$ cat src/rtl/apb_prio_master.sv
// APB initiator for the interrupt controller priority registers: one command, one APB transfer, one response pulse.
// Optional power-up programming of every priority register is enabled by defining APB_PRIO_AUTO_INIT_EN.
module apb_prio_master #(
  parameter int unsigned NO_OF_PERIPHERALS = 8,
  parameter int unsigned WIDTH             = $clog2(NO_OF_PERIPHERALS),
  parameter int unsigned TIMEOUT_CYCLES    = 16
) (
  input  logic             pclk,
  input  logic             presetn,
  input  logic             cmd_valid,
  output logic             cmd_ready,
  input  logic             cmd_write,
  input  logic [WIDTH-1:0] cmd_addr,
  input  logic [WIDTH-1:0] cmd_wdata,
  output logic             rsp_valid,
  output logic [WIDTH-1:0] rsp_rdata,
  output logic             rsp_err,
  output logic             init_busy,
  output logic             psel,
  output logic             penable,
  output logic             pwrite,
  output logic [WIDTH-1:0] paddr,
  output logic [WIDTH-1:0] pwdata,
  input  logic [WIDTH-1:0] prdata,
  input  logic             pready
);

  localparam int unsigned CNT_W = $clog2(TIMEOUT_CYCLES + 1);

  typedef enum logic [1:0] {
    S_IDLE   = 2'd0,
    S_SETUP  = 2'd1,
    S_ACCESS = 2'd2,
    S_INIT   = 2'd3
  } state_t;

`ifdef APB_PRIO_AUTO_INIT_EN
  localparam state_t RST_STATE = S_INIT;
`else
  localparam state_t RST_STATE = S_IDLE;
`endif

  state_t             r_state, w_state_nxt;
  logic [CNT_W-1:0]   r_cnt, w_cnt_nxt;
  logic               r_cmd_ready, w_cmd_ready_nxt;
  logic               r_psel, w_psel_nxt;
  logic               r_penable, w_penable_nxt;
  logic               r_pwrite, w_pwrite_nxt;
  logic [WIDTH-1:0]   r_paddr, w_paddr_nxt;
  logic [WIDTH-1:0]   r_pwdata, w_pwdata_nxt;
  logic               r_rsp_valid, w_rsp_valid_nxt;
  logic [WIDTH-1:0]   r_rsp_rdata, w_rsp_rdata_nxt;
  logic               r_rsp_err, w_rsp_err_nxt;

  logic w_accept;
  logic w_timeout;
  logic w_done;

  assign w_accept  = (r_state == S_IDLE) && cmd_valid && r_cmd_ready;
  assign w_timeout = (r_state == S_ACCESS) && !pready && (r_cnt == CNT_W'(TIMEOUT_CYCLES - 1));
  assign w_done    = (r_state == S_ACCESS) && (pready || w_timeout);

`ifdef APB_PRIO_AUTO_INIT_EN
  logic             r_init_busy, w_init_busy_nxt;
  logic [WIDTH-1:0] r_idx, w_idx_nxt;
  logic             w_last;

  assign w_last = (r_idx == WIDTH'(NO_OF_PERIPHERALS - 1));
`endif

  // State register
  always_ff @(posedge pclk or negedge presetn) begin
    if (!presetn) r_state <= RST_STATE;
    else          r_state <= w_state_nxt;
  end

  // Next-state logic
  always_comb begin
    w_state_nxt = r_state;
    case (r_state)
      S_IDLE:   if (w_accept) w_state_nxt = S_SETUP;
      S_SETUP:  w_state_nxt = S_ACCESS;
      S_ACCESS: begin
        if (w_done) begin
          w_state_nxt = S_IDLE;
`ifdef APB_PRIO_AUTO_INIT_EN
          if (r_init_busy && !w_last) w_state_nxt = S_INIT;
`endif
        end
      end
`ifdef APB_PRIO_AUTO_INIT_EN
      S_INIT:   w_state_nxt = S_SETUP;
`endif
      default:  w_state_nxt = S_IDLE;
    endcase
  end

  // Next values of the registered outputs and timeout counter
  always_comb begin
    w_cnt_nxt       = r_cnt;
    w_cmd_ready_nxt = r_cmd_ready;
    w_psel_nxt      = r_psel;
    w_penable_nxt   = r_penable;
    w_pwrite_nxt    = r_pwrite;
    w_paddr_nxt     = r_paddr;
    w_pwdata_nxt    = r_pwdata;
    w_rsp_valid_nxt = 1'b0;
    w_rsp_rdata_nxt = '0;
    w_rsp_err_nxt   = 1'b0;
`ifdef APB_PRIO_AUTO_INIT_EN
    w_init_busy_nxt = r_init_busy;
    w_idx_nxt       = r_idx;
`endif
    case (r_state)
      S_IDLE: begin
        w_cmd_ready_nxt = 1'b1;
        if (w_accept) begin
          w_cmd_ready_nxt = 1'b0;
          w_psel_nxt      = 1'b1;
          w_penable_nxt   = 1'b0;
          w_pwrite_nxt    = cmd_write;
          w_paddr_nxt     = cmd_addr;
          w_pwdata_nxt    = cmd_wdata;
          w_cnt_nxt       = '0;
        end
      end
      S_SETUP: begin
        w_penable_nxt = 1'b1;
      end
      S_ACCESS: begin
        if (w_done) begin
          w_psel_nxt    = 1'b0;
          w_penable_nxt = 1'b0;
          w_pwrite_nxt  = 1'b0;
          w_paddr_nxt   = '0;
          w_pwdata_nxt  = '0;
          w_cnt_nxt     = '0;
`ifdef APB_PRIO_AUTO_INIT_EN
          if (r_init_busy) begin
            // Init writes never respond; a timed-out index is simply skipped
            if (w_last) begin
              w_init_busy_nxt = 1'b0;
              w_cmd_ready_nxt = 1'b1;
            end else begin
              w_idx_nxt = r_idx + WIDTH'(1);
            end
          end else
`endif
          begin
            w_rsp_valid_nxt = 1'b1;
            w_rsp_err_nxt   = !pready;
            w_rsp_rdata_nxt = (pready && !r_pwrite) ? prdata : '0;
            w_cmd_ready_nxt = 1'b1;
          end
        end else begin
          w_cnt_nxt = r_cnt + CNT_W'(1);
        end
      end
`ifdef APB_PRIO_AUTO_INIT_EN
      S_INIT: begin
        w_init_busy_nxt = 1'b1;
        w_cmd_ready_nxt = 1'b0;
        w_psel_nxt      = 1'b1;
        w_penable_nxt   = 1'b0;
        w_pwrite_nxt    = 1'b1;
        w_paddr_nxt     = r_idx;
        w_pwdata_nxt    = r_idx;
        w_cnt_nxt       = '0;
      end
`endif
      default: ;
    endcase
  end

  // Output and counter registers
  always_ff @(posedge pclk or negedge presetn) begin
    if (!presetn) begin
      r_cnt       <= '0;
      r_cmd_ready <= 1'b0;
      r_psel      <= 1'b0;
      r_penable   <= 1'b0;
      r_pwrite    <= 1'b0;
      r_paddr     <= '0;
      r_pwdata    <= '0;
      r_rsp_valid <= 1'b0;
      r_rsp_rdata <= '0;
      r_rsp_err   <= 1'b0;
`ifdef APB_PRIO_AUTO_INIT_EN
      r_init_busy <= 1'b0;
      r_idx       <= '0;
`endif
    end else begin
      r_cnt       <= w_cnt_nxt;
      r_cmd_ready <= w_cmd_ready_nxt;
      r_psel      <= w_psel_nxt;
      r_penable   <= w_penable_nxt;
      r_pwrite    <= w_pwrite_nxt;
      r_paddr     <= w_paddr_nxt;
      r_pwdata    <= w_pwdata_nxt;
      r_rsp_valid <= w_rsp_valid_nxt;
      r_rsp_rdata <= w_rsp_rdata_nxt;
      r_rsp_err   <= w_rsp_err_nxt;
`ifdef APB_PRIO_AUTO_INIT_EN
      r_init_busy <= w_init_busy_nxt;
      r_idx       <= w_idx_nxt;
`endif
    end
  end

  assign cmd_ready = r_cmd_ready;
  assign psel      = r_psel;
  assign penable   = r_penable;
  assign pwrite    = r_pwrite;
  assign paddr     = r_paddr;
  assign pwdata    = r_pwdata;
  assign rsp_valid = r_rsp_valid;
  assign rsp_rdata = r_rsp_rdata;
  assign rsp_err   = r_rsp_err;
`ifdef APB_PRIO_AUTO_INIT_EN
  assign init_busy = r_init_busy;
`else
  assign init_busy = 1'b0;
`endif

endmodule
$ cat config.mk
export PLATFORM = ihp-sg13g2
export DESIGN_NAME = apb_prio_master
export DESIGN_NICKNAME = d
export VERILOG_FILES = /design/src/rtl/apb_prio_master.sv
export SDC_FILE = /design/constraint.sdc
export NUM_CORES = 1
export LEC_CHECK = 0
export BUFFER_PORTS_ARGS = -buffer_cell sg13g2_buf_2
export CAP_MARGIN = 20
export CORE_AREA = 35 35 98 101
export CTS_CLUSTER_SIZE = 6
export DETAILED_ROUTE_END_ITERATION = 10
export DIE_AREA = 0 0 133 136
export PLACE_DENSITY = 0.71
export SLEW_MARGIN = 10
export SYNTH_ARGS = -nofsm -noshare
export SYNTH_HDL_FRONTEND = slang
export SYNTH_SLANG_ARGS = --single-unit
export TNS_END_PERCENT = 1
$ cat constraint.sdc
create_clock -name pclk -period 1.6 [get_ports pclk]
set_input_delay 0.24 -clock pclk [delete_from_list [all_inputs] [get_ports pclk]]
set_output_delay 0.24 -clock pclk [all_outputs]
set_load 0.1 [all_outputs]
==> After elaboration in Yosys (flattened, before gate mapping) <==
Index checks and enable logic that the tools add are counted.
{ "totals": {"register_bits": 22, "latch_bits": 0, "ram_bits": 0, "mem_bits_ro": 0, "input_bits": 14, "output_inout_bits": 16, "elab_cells": 62, "n_memories": 0} }
{ "op_classes": {"n_addsub": 1, "mul": 0, "div": 0, "n_lt_le_gt_ge": 0, "n_eq_ne": 5, "shifts": 0, "muxes": 28, "bitwise_logic": 0, "reduce_logical": 17} }
{ "op_table": {"columns": ["operator", "n"], "rows": [
  ["two-way mux 3 bit", 6],
  ["case mux 3 bit (2 select lines)", 2],
  ["two-way mux 1 bit", 10],
  ["two-way mux 5 bit", 2],
  ["case mux 5 bit (2 select lines)", 1],
  ["logical AND 1 bit", 6],
  ["case mux 1 bit (2 select lines)", 3],
  ["case mux 2 bit (3 select lines)", 1],
  ["AND reduction 2 bit", 3],
  ["AND reduction 3 bit", 2],
  ["adder 5 x 1 -> 5 bit (second input constant)", 1],
  ["== test 5 x 4 -> 1 bit (second input constant)", 1],
  ["two-way mux 2 bit", 2],
  ["inequality test 2 bit (second input constant)", 2],
  ["case mux 1 bit (3 select lines)", 1],
  ["nonzero test 3 bit", 1],
  ["== test 2 x 1 -> 1 bit (second input constant)", 1],
  ["== test 2 bit (second input constant)", 1],
  ["zero test 1 bit", 2],
  ["zero test 2 bit", 1],
  ["nonzero test 2 bit", 1],
  ["logical OR 1 bit", 1]
]} }

==> Logic depth before layout (Yosys ltp) <==
Gate-level depths: netlist (run 1).
{ "logic_depth": {"word_depth": 7, "depth_mapped": 5, "mapped_depth_nobuf": 4} }

==> Worst setup path after synthesis (run 1) <==
No wires, ideal clock.
{ "synth_timing": {"path_type": "register to register", "startpoint": "register r_cmd_ready (netlist: cmd_ready)", "endpoint": "register r_cnt[2]", "setup_time_ns": 0.123, "t_arrival_ns": 1.003, "required_ns": 1.477, "slack_ns": 0.474, "path_stages_with_launch": 6, "path_buffers": 1, "period_less_slack_ns": 1.126, "path_cell_list": "dfrbpq_1 > and2_1 > buf_2 > o21ai_1 > o21ai_1 > o21ai_1"} }
{ "synth_via": {"elab_chain_cells": 3} }
{ "synth_rtl": {"columns": ["element", "line_no", "text"], "rows": [
  ["start, declared", "45", "logic r_cmd_ready, w_cmd_ready_nxt;"],
  ["start signal, assigned", "194", "r_cmd_ready <= w_cmd_ready_nxt;"],
  ["logical AND 1 bit", "59", "assign w_accept = (r_state == S_IDLE) && cmd_valid && r_cmd_ready;"],
  ["inequality test 2 bit (no line)", null, null],
  ["AND reduction 2 bit (no line)", null, null],
  ["end signal, assigned", "193", "r_cnt <= w_cnt_nxt;"],
  ["end, declared", "44", "logic [CNT_W-1:0] r_cnt, w_cnt_nxt;"]
]} }
No other way between the ends.
A chain may end at the register's enable or synchronous reset.

==> Final worst setup path (run 1) <==
{ "layout_timing": {"startpoint": "register r_cnt[0]", "endpoint": "register r_pwrite (netlist: pwrite)"} }
{ "layout_via": {"elab_chain_cells": 6} }
{ "layout_rtl": {"columns": ["element", "line_no", "text"], "rows": [
  ["== test 5 x 4 -> 1 bit", "60", "assign w_timeout = (r_state == S_ACCESS) && !pready && (r_cnt == CNT_W'(TIMEOUT_CYCLES - 1));"],
  ["logical AND 1 bit", "60", null],
  ["logical OR 1 bit", "61", "assign w_done = (r_state == S_ACCESS) && (pready || w_timeout);"],
  ["logical AND 1 bit", "61", null],
  ["inequality test 2 bit (no line)", null, null],
  ["AND reduction 3 bit (no line)", null, null],
  ["end signal, assigned", "197", "r_pwrite <= w_pwrite_nxt;"],
  ["end, declared", "48", "logic r_pwrite, w_pwrite_nxt;"]
]} }
No other way between the ends.

==> impl_metrics.env, run 1 <==
export IMPL_layout_cell_area_non_filler_sq_um=2120
export IMPL_fin_setup_tns_ps=0
export IMPL_cts_buffer_depth=2
export IMPL_tightest_slew_ps=478
export IMPL_timing_final_max_slew_violations=0
export IMPL_drv_cap=0
export IMPL_power_frac_comb_pct=40.6
export IMPL_hold_path_startpoint="prdata[0]"
export IMPL_vias_in_the_first_global_route=841
export IMPL_switching_share_pct=41.2
export IMPL_post_detail_place_hpwl_um=3240
export IMPL_wl_metal3_um=1710
export IMPL_synth_top_cell_area_share_pct=59.3
export IMPL_max_stage_delay_ps=430
export IMPL_detail_route_wirelength_metal2_um=2250
export IMPL_endpoint_kind="register"
export IMPL_mappedNetlistArea_sq_um=1820
export IMPL_ir_drop_v=0.00861
export IMPL_tritoncts="done"
export IMPL_place_inst=129
export IMPL_power_switching_uw=849
export IMPL_whs_path_depth=2
export IMPL_metal4_length_um=28
export IMPL_lkg_pwr_uw=0.115
export IMPL_floorplan_rows=16
export IMPL_ant_nets=0
export IMPL_fin_util_pct=55.7
export IMPL_data_required_critical_path_ps=1660
export IMPL_run_status="finished clean"
export IMPL_fmax_mhz=832
export IMPL_synth_area_leader_cell="dfrbpq_1"
export IMPL_die_h_um=136
export IMPL_r2r_setup_slack_ps=400
export IMPL_synth_comb_area_leader="compound AO/OA/AOI/OAI gates"
export IMPL_syn2layout_area_growth_pct=16.6
export IMPL_hold_end="rsp_rdata[0]"
export IMPL_drt_pre_antenna_iters=4
export IMPL_num_tap_cells=0
export IMPL_core_region_area_sq_um=3800
export IMPL_max_slew_margin_rel_pct=80.9
export IMPL_place_port_buffers=28
export IMPL_worst_path_dominant_cell_family="compound AO/OA/AOI/OAI gates"
export IMPL_cp_arrival_ps=1260
export IMPL_yosys_cell_types_count=24
export IMPL_postCtsSetupRepairBufs=0
export IMPL_r2r_end="pwrite"
export IMPL_cts_max_level=2
export IMPL_drt_first_iter_violations=50
export IMPL_nNetsFinal=150
export IMPL_clockRootBuffer="buf_2"
export IMPL_ys_top_cells_by_area="dfrbpq_1, o21ai_1, a221oi_1"
export IMPL_yosys_mux_area_fraction_pct=0
export IMPL_crit_path_cell_trace="and2_2 -> nand3_1 -> o21ai_1 -> o21ai_1"
export IMPL_layout_cells_non_filler=136
export IMPL_path_depth=4
export IMPL_synth_compound_area_share_pct=18.2
export IMPL_floorplan_io_pins=30
export IMPL_min_delay_path_class="input port to register"
export IMPL_grt_overflow=0
export IMPL_cts_hold_buffers=0
export IMPL_grt_first_pass_wirelength_um=5830
export IMPL_timing_critical_path_mode_cell="o21ai_1"
export IMPL_clock_power_share_pct=8.4
export IMPL_number_of_max_fanout_violations_in_the_final_report=0
export IMPL_die_x_um=133
export IMPL_drt_wirelength_per_cell_um=29.3
export IMPL_hold_violations=0
export IMPL_worst_r2r_cell_count=4
export IMPL_synth_ff_type="dfrbpq_1"
export IMPL_gpl_final_weighted_congestion=0.511
export IMPL_count_of_clock_tree_sinks=22
export IMPL_cell_internal_pwr_uw=1210
export IMPL_drive_gt1_share_pct=27.2
export IMPL_postRouteWirelength_um=3990
export IMPL_tritoncts_num_buffers=5
export IMPL_timing_critical_path_buf_inv=0
export IMPL_effective_utilization_at_floorplan_pct=47.8
export IMPL_criticalPathCategory="register to register"
export IMPL_dpl_cell_area_sq_um=2060
export IMPL_power_density_nw_per_um2=972
export IMPL_detailroute_via_count=827
export IMPL_cts_reportedPaths_clkPinSlew_ps=60
export IMPL_ys_warn_count=1
export IMPL_simple_gate_fraction_of_synth_area_pct=14.8
export IMPL_antenna_diode_count=0
export IMPL_power_frac_seq_pct=50.9
export IMPL_finalCritPeriodShare_pct=75.2
export IMPL_synth_top_cells_by_count="dfrbpq_1, o21ai_1, inv_1"
export IMPL_post_synth_top_count_cell="dfrbpq_1"
export IMPL_fin_skew_ps=4.08
export IMPL_grt_antenna_before_repair=0
export IMPL_syn_inst=100
export IMPL_crit_reg2reg_launch="r_cnt[0]"
export IMPL_fp_dieArea_sq_um=18100
export IMPL_synth_seq_area_share_pct=59.3
export IMPL_grt_usage_pct=3.01
export IMPL_n_fill_cell=211
export IMPL_grt_max_degree=9
export IMPL_rsz_0062_raised_after_global_routing="no"
export IMPL_finalSetupViolCount=0
export IMPL_synth_seq_cells=22
export IMPL_critical_path_slowest_cell="o21ai_1"
export IMPL_fraction_of_synthesized_cell_area_in_xor_and_xnor_cells_pct=0.799
export IMPL_postSynthAreaPerCell_sq_um=18.2
export IMPL_final_period_minus_worst_setup_slack_ps=1200
export IMPL_cts_resized=0
export IMPL_worstSkewPairLatency_ps=190
export IMPL_synth_fp_nets=114
export IMPL_via_to_cell_ratio=6.08
export IMPL_route_detailed_drc=0
export IMPL_critical_path_max_fanout=8
export IMPL_critical_path_startpoint_type="register"
cells in the final DEF, fill, tap and decap left out:
master,instances
nor2_2,1
inv_1,14
a22oi_1,2
buf_1,6
nand3_1,2
nand2b_1,1
a221oi_1,7
dfrbpq_1,22
a21oi_1,3
buf_2,33
nor3_1,10
tielo,1
and4_1,1
nand2b_2,1
nand2_1,3
and2_1,4
o21ai_1,17
xnor2_1,1
nor2_1,2
nor3_2,1
and2_2,1
nor4_1,1
a21o_1,2
power by group through the flow:
| stage | clock, uW | sequential, uW | combinational (uW) |
|---|---|---|---|
| after floorplan | 0 | 1450 | 253 |
| after global placement | 0 | 1050 | 821 |
| after detailed placement | 0 | 1060 | 843 |
| after CTS | 178 | 1050 | 845 |
| after global routing | 196 | 1060 | 892 |
| final | 174 | 1050 | 836 |
stage by stage:
step,hold WS [ps],power (uW),worst slack [ps]
3_5_place_dp,275,1900,446
4_1_cts,188,2070,410
3_3_place_gp,276,1870,500
2_1_floorplan,254,1710,474
6_report,193,2060,397
5_1_grt,174,2150,296
how the worst max path moves through the flow:
stage | start | endpoint | slack (ps)
4_1_cts | r_cnt[0] | pwrite | 410
3_5_place_dp | r_cnt[0] | paddr[1] | 450
2_1_floorplan | cmd_ready | r_cnt[2] | 470
6_report | r_cnt[0] | pwrite | 400
3_3_place_gp | r_cnt[0] | pwdata[0] | 500
5_1_grt | r_cnt[0] | pwrite | 300
sequential cells by signal, summed over array words and instances, names as in the netlist:
signal     flops
r_cnt          5
paddr          3
pwdata         3
rsp_rdata      3
r_state        2
cmd_ready      1
penable        1
psel           1
pwrite         1
rsp_err        1
rsp_valid      1
logic make-up after synthesis:
group	after synthesis
other	1
buffers and inverters	17
XOR/XNOR	1
AND/OR/NAND/NOR	28
flip-flops	22
AO/OA/AOI/OAI	31
routing by layer:
layer	vias up	track usage [%]	part of all wire, %
Metal3	10	4.59	43
Metal5	-	0	0
Metal1	440	-	-
Metal4	0	0	0.70
Metal2	377	7.81	56
area by class of cell:
cell class | instances | area (sq um) | share of cell area, %
sequential | 22 | 1080 | 50.9
multi-input combinational | 60 | 613 | 29.0
timing repair buffer | 34 | 298 | 14.1
inverter | 12 | 65.3 | 3.08
clock buffer | 5 | 45.4 | 2.14
clock inverter | 2 | 10.9 | 0.514
tie | 1 | 7.26 | 0.343
(Power assumes the default switching activity.)
==> inputs of run 2 (changes only) <==
- CORE_AREA: 35 35 98 101 -> unset
- CORE_MARGIN: unset -> 35
- CORE_UTILIZATION: unset -> 46
- DIE_AREA: 0 0 133 136 -> unset
- PLACE_DENSITY: 0.71 -> 0.73
- clock period: 1.6 -> 1.1 ns (I/O delays scaled with it)
==> impl_metrics.env, run 2 (synthesis gave the netlist of run 1 again) <==
export IMPL_floorplan_io_pins=30
export IMPL_post_detail_place_hpwl_um=3170
export IMPL_grt_first_pass_wirelength_um=5700
export IMPL_die_h_um=133
export IMPL_commonest_cells_after_routing_fill_and_taps_aside="buf_2, dfrbpq_1, o21ai_1"
export IMPL_detail_route_wirelength_metal2_um=2050
export IMPL_tritoncts_num_buffers=5
export IMPL_fp_dieArea_sq_um=17600
export IMPL_final_common_cell="buf_2"
export IMPL_run_status="finished clean"
export IMPL_highest_signal_layer="Metal4"
export IMPL_via_to_cell_ratio=5.91
export IMPL_lkg_pwr_uw=0.0956
export IMPL_final_period_minus_worst_setup_slack_ps=965
export IMPL_metal4_length_um=55
export IMPL_core_region_area_sq_um=3540
export IMPL_drv_cap=0
export IMPL_num_tap_cells=0
export IMPL_fin_skew_ps=6.16
export IMPL_drt_first_iter_violations=59
export IMPL_detailroute_via_count=834
export IMPL_drive_gt1_share_pct=29.1
export IMPL_crit_reg2reg_launch="r_cnt[0]"
export IMPL_worstSkewPairLatency_ps=200
export IMPL_ant_nets=0
export IMPL_postRouteWirelength_um=3890
export IMPL_rsz_0062_raised_after_global_routing="no"
export IMPL_grt_overflow=0
export IMPL_antenna_diode_count=0
export IMPL_count_of_clock_tree_sinks=22
export IMPL_max_slew_margin_rel_pct=88.9
export IMPL_floorplan_rows=15
export IMPL_vias_in_the_first_global_route=823
export IMPL_clockRootBuffer="buf_2"
export IMPL_fin_setup_tns_ps=0
export IMPL_grt_antenna_before_repair=0
export IMPL_cp_arrival_ps=1040
export IMPL_number_of_flip_flops_in_the_largest_register=5
export IMPL_hold_path_startpoint="prdata[2]"
export IMPL_nNetsFinal=155
export IMPL_number_of_max_fanout_violations_in_the_final_report=0
export IMPL_timing_critical_path_buf_inv=1
export IMPL_fmax_mhz=1040
export IMPL_crit_path_cell_trace="and2_2 -> nand3_1 -> o21ai_1 -> buf_2 -> o21ai_1"
export IMPL_cts_reportedPaths_clkPinSlew_ps=60
export IMPL_min_delay_path_class="input port to register"
export IMPL_crit_start="r_cnt[0]"
export IMPL_power_density_nw_per_um2=1390
export IMPL_endpoint_kind="register"
export IMPL_effective_utilization_at_floorplan_pct=51.3
export IMPL_place_port_buffers=28
export IMPL_critical_path_slowest_cell="dfrbpq_1"
export IMPL_timing_final_max_slew_violations=0
export IMPL_dpl_cell_area_sq_um=2080
export IMPL_die_x_um=133
export IMPL_finalCritPeriodShare_pct=87.7
export IMPL_ir_drop_v=0.00561
export IMPL_layout_cell_area_non_filler_sq_um=2160
export IMPL_max_stage_delay_ps=240
export IMPL_finalSetupViolCount=0
export IMPL_data_required_critical_path_ps=1180
export IMPL_route_detailed_drc=0
export IMPL_gpl_final_weighted_congestion=0.518
export IMPL_wl_metal3_um=1780
export IMPL_power_uw=3010
export IMPL_syn2layout_area_growth_pct=19.0
export IMPL_grt_usage_pct=3.05
export IMPL_largest_register="r_cnt"
export IMPL_drt_pre_antenna_iters=4
export IMPL_criticalPathCategory="register to register"
export IMPL_worst_path_dominant_cell_family="simple AND/OR/NAND/NOR gates"
export IMPL_tritoncts="done"
export IMPL_cts_buffer_depth=2
export IMPL_critical_path_startpoint_type="register"
export IMPL_cts_max_level=2
export IMPL_timing_critical_path_mode_cell="o21ai_1"
export IMPL_tightest_slew_ps=278
export IMPL_fin_util_pct=61.1
export IMPL_r2r_setup_slack_ps=140
export IMPL_critical_path_max_fanout=8
export IMPL_drt_wirelength_per_cell_um=27.6
export IMPL_hold_violations=0
export IMPL_grt_max_degree=9
## run 2: cell count changes in the layout (fill, tap and decap cells not counted)
cell	delta
buf_2	+3
buf_1	+2
dfrbpq_1	-1
dfrbpq_2	+1
## run 2: final timing paths
kind                       cells past startpoint      endpoint
max                                            5        pwrite
min                                            2  rsp_rdata[2]
max reg2reg                                    5        pwrite
min reg2reg                                    1       rsp_err
max in group asynchronous                      2  rsp_rdata[1]
min in group asynchronous                      1      paddr[2]
## run 2: final cells by class
cell class                      instances  area [sq um]
Clock buffer                            5          45.4
Clock inverter                          2          10.9
Fill cell                             193          1380
Inverter                               12          65.3
Multi-Input combinational cell         60           613
Sequential cell                        22          1080
Tie cell                                1          7.26
Timing Repair Buffer                   39           339
## run 2: layer usage
| metal | vias to the layer above | GRT usage [%] |
|---|---|---|
| Metal1 | 448 | - |
| Metal5 | - | 0 |
| Metal4 | 0 | 0 |
| Metal2 | 367 | 7.31 |
| Metal3 | 19 | 5.12 |
## run 2: what timing repair did
action | in CTS | in global routing
hold buffers | 0 | 0
gates resized for setup | 0 | 1
endpoints found under the setup margin | 0 | 8
setup buffers | 0 | 3
## run 2: worst reg2reg max path: stages (launching register included)
cell and delay [ps]:
dfrbpq_1 240, and2_2 140, nand3_1 130, o21ai_1 110
buf_2 150, o21ai_1 70
## run 2: report_power, final
part           internal, uW  switching (uW)
Combinational           289             945
Sequential             1400             123
Clock                  96.1             160
Total                  1790            1230
## run 2: per-stage QoR
stage / std cells / hold slack [ps] / worst slack [ps]
2_1_floorplan: 100 / 226 / 145
3_3_place_gp: 131 / 274 / 102
3_5_place_dp: 131 / 275 / 74.1
4_1_cts: 138 / 104 / 55.8
5_1_grt: 141 / 85.6 / 55.9
6_report: 141 / 112 / 135
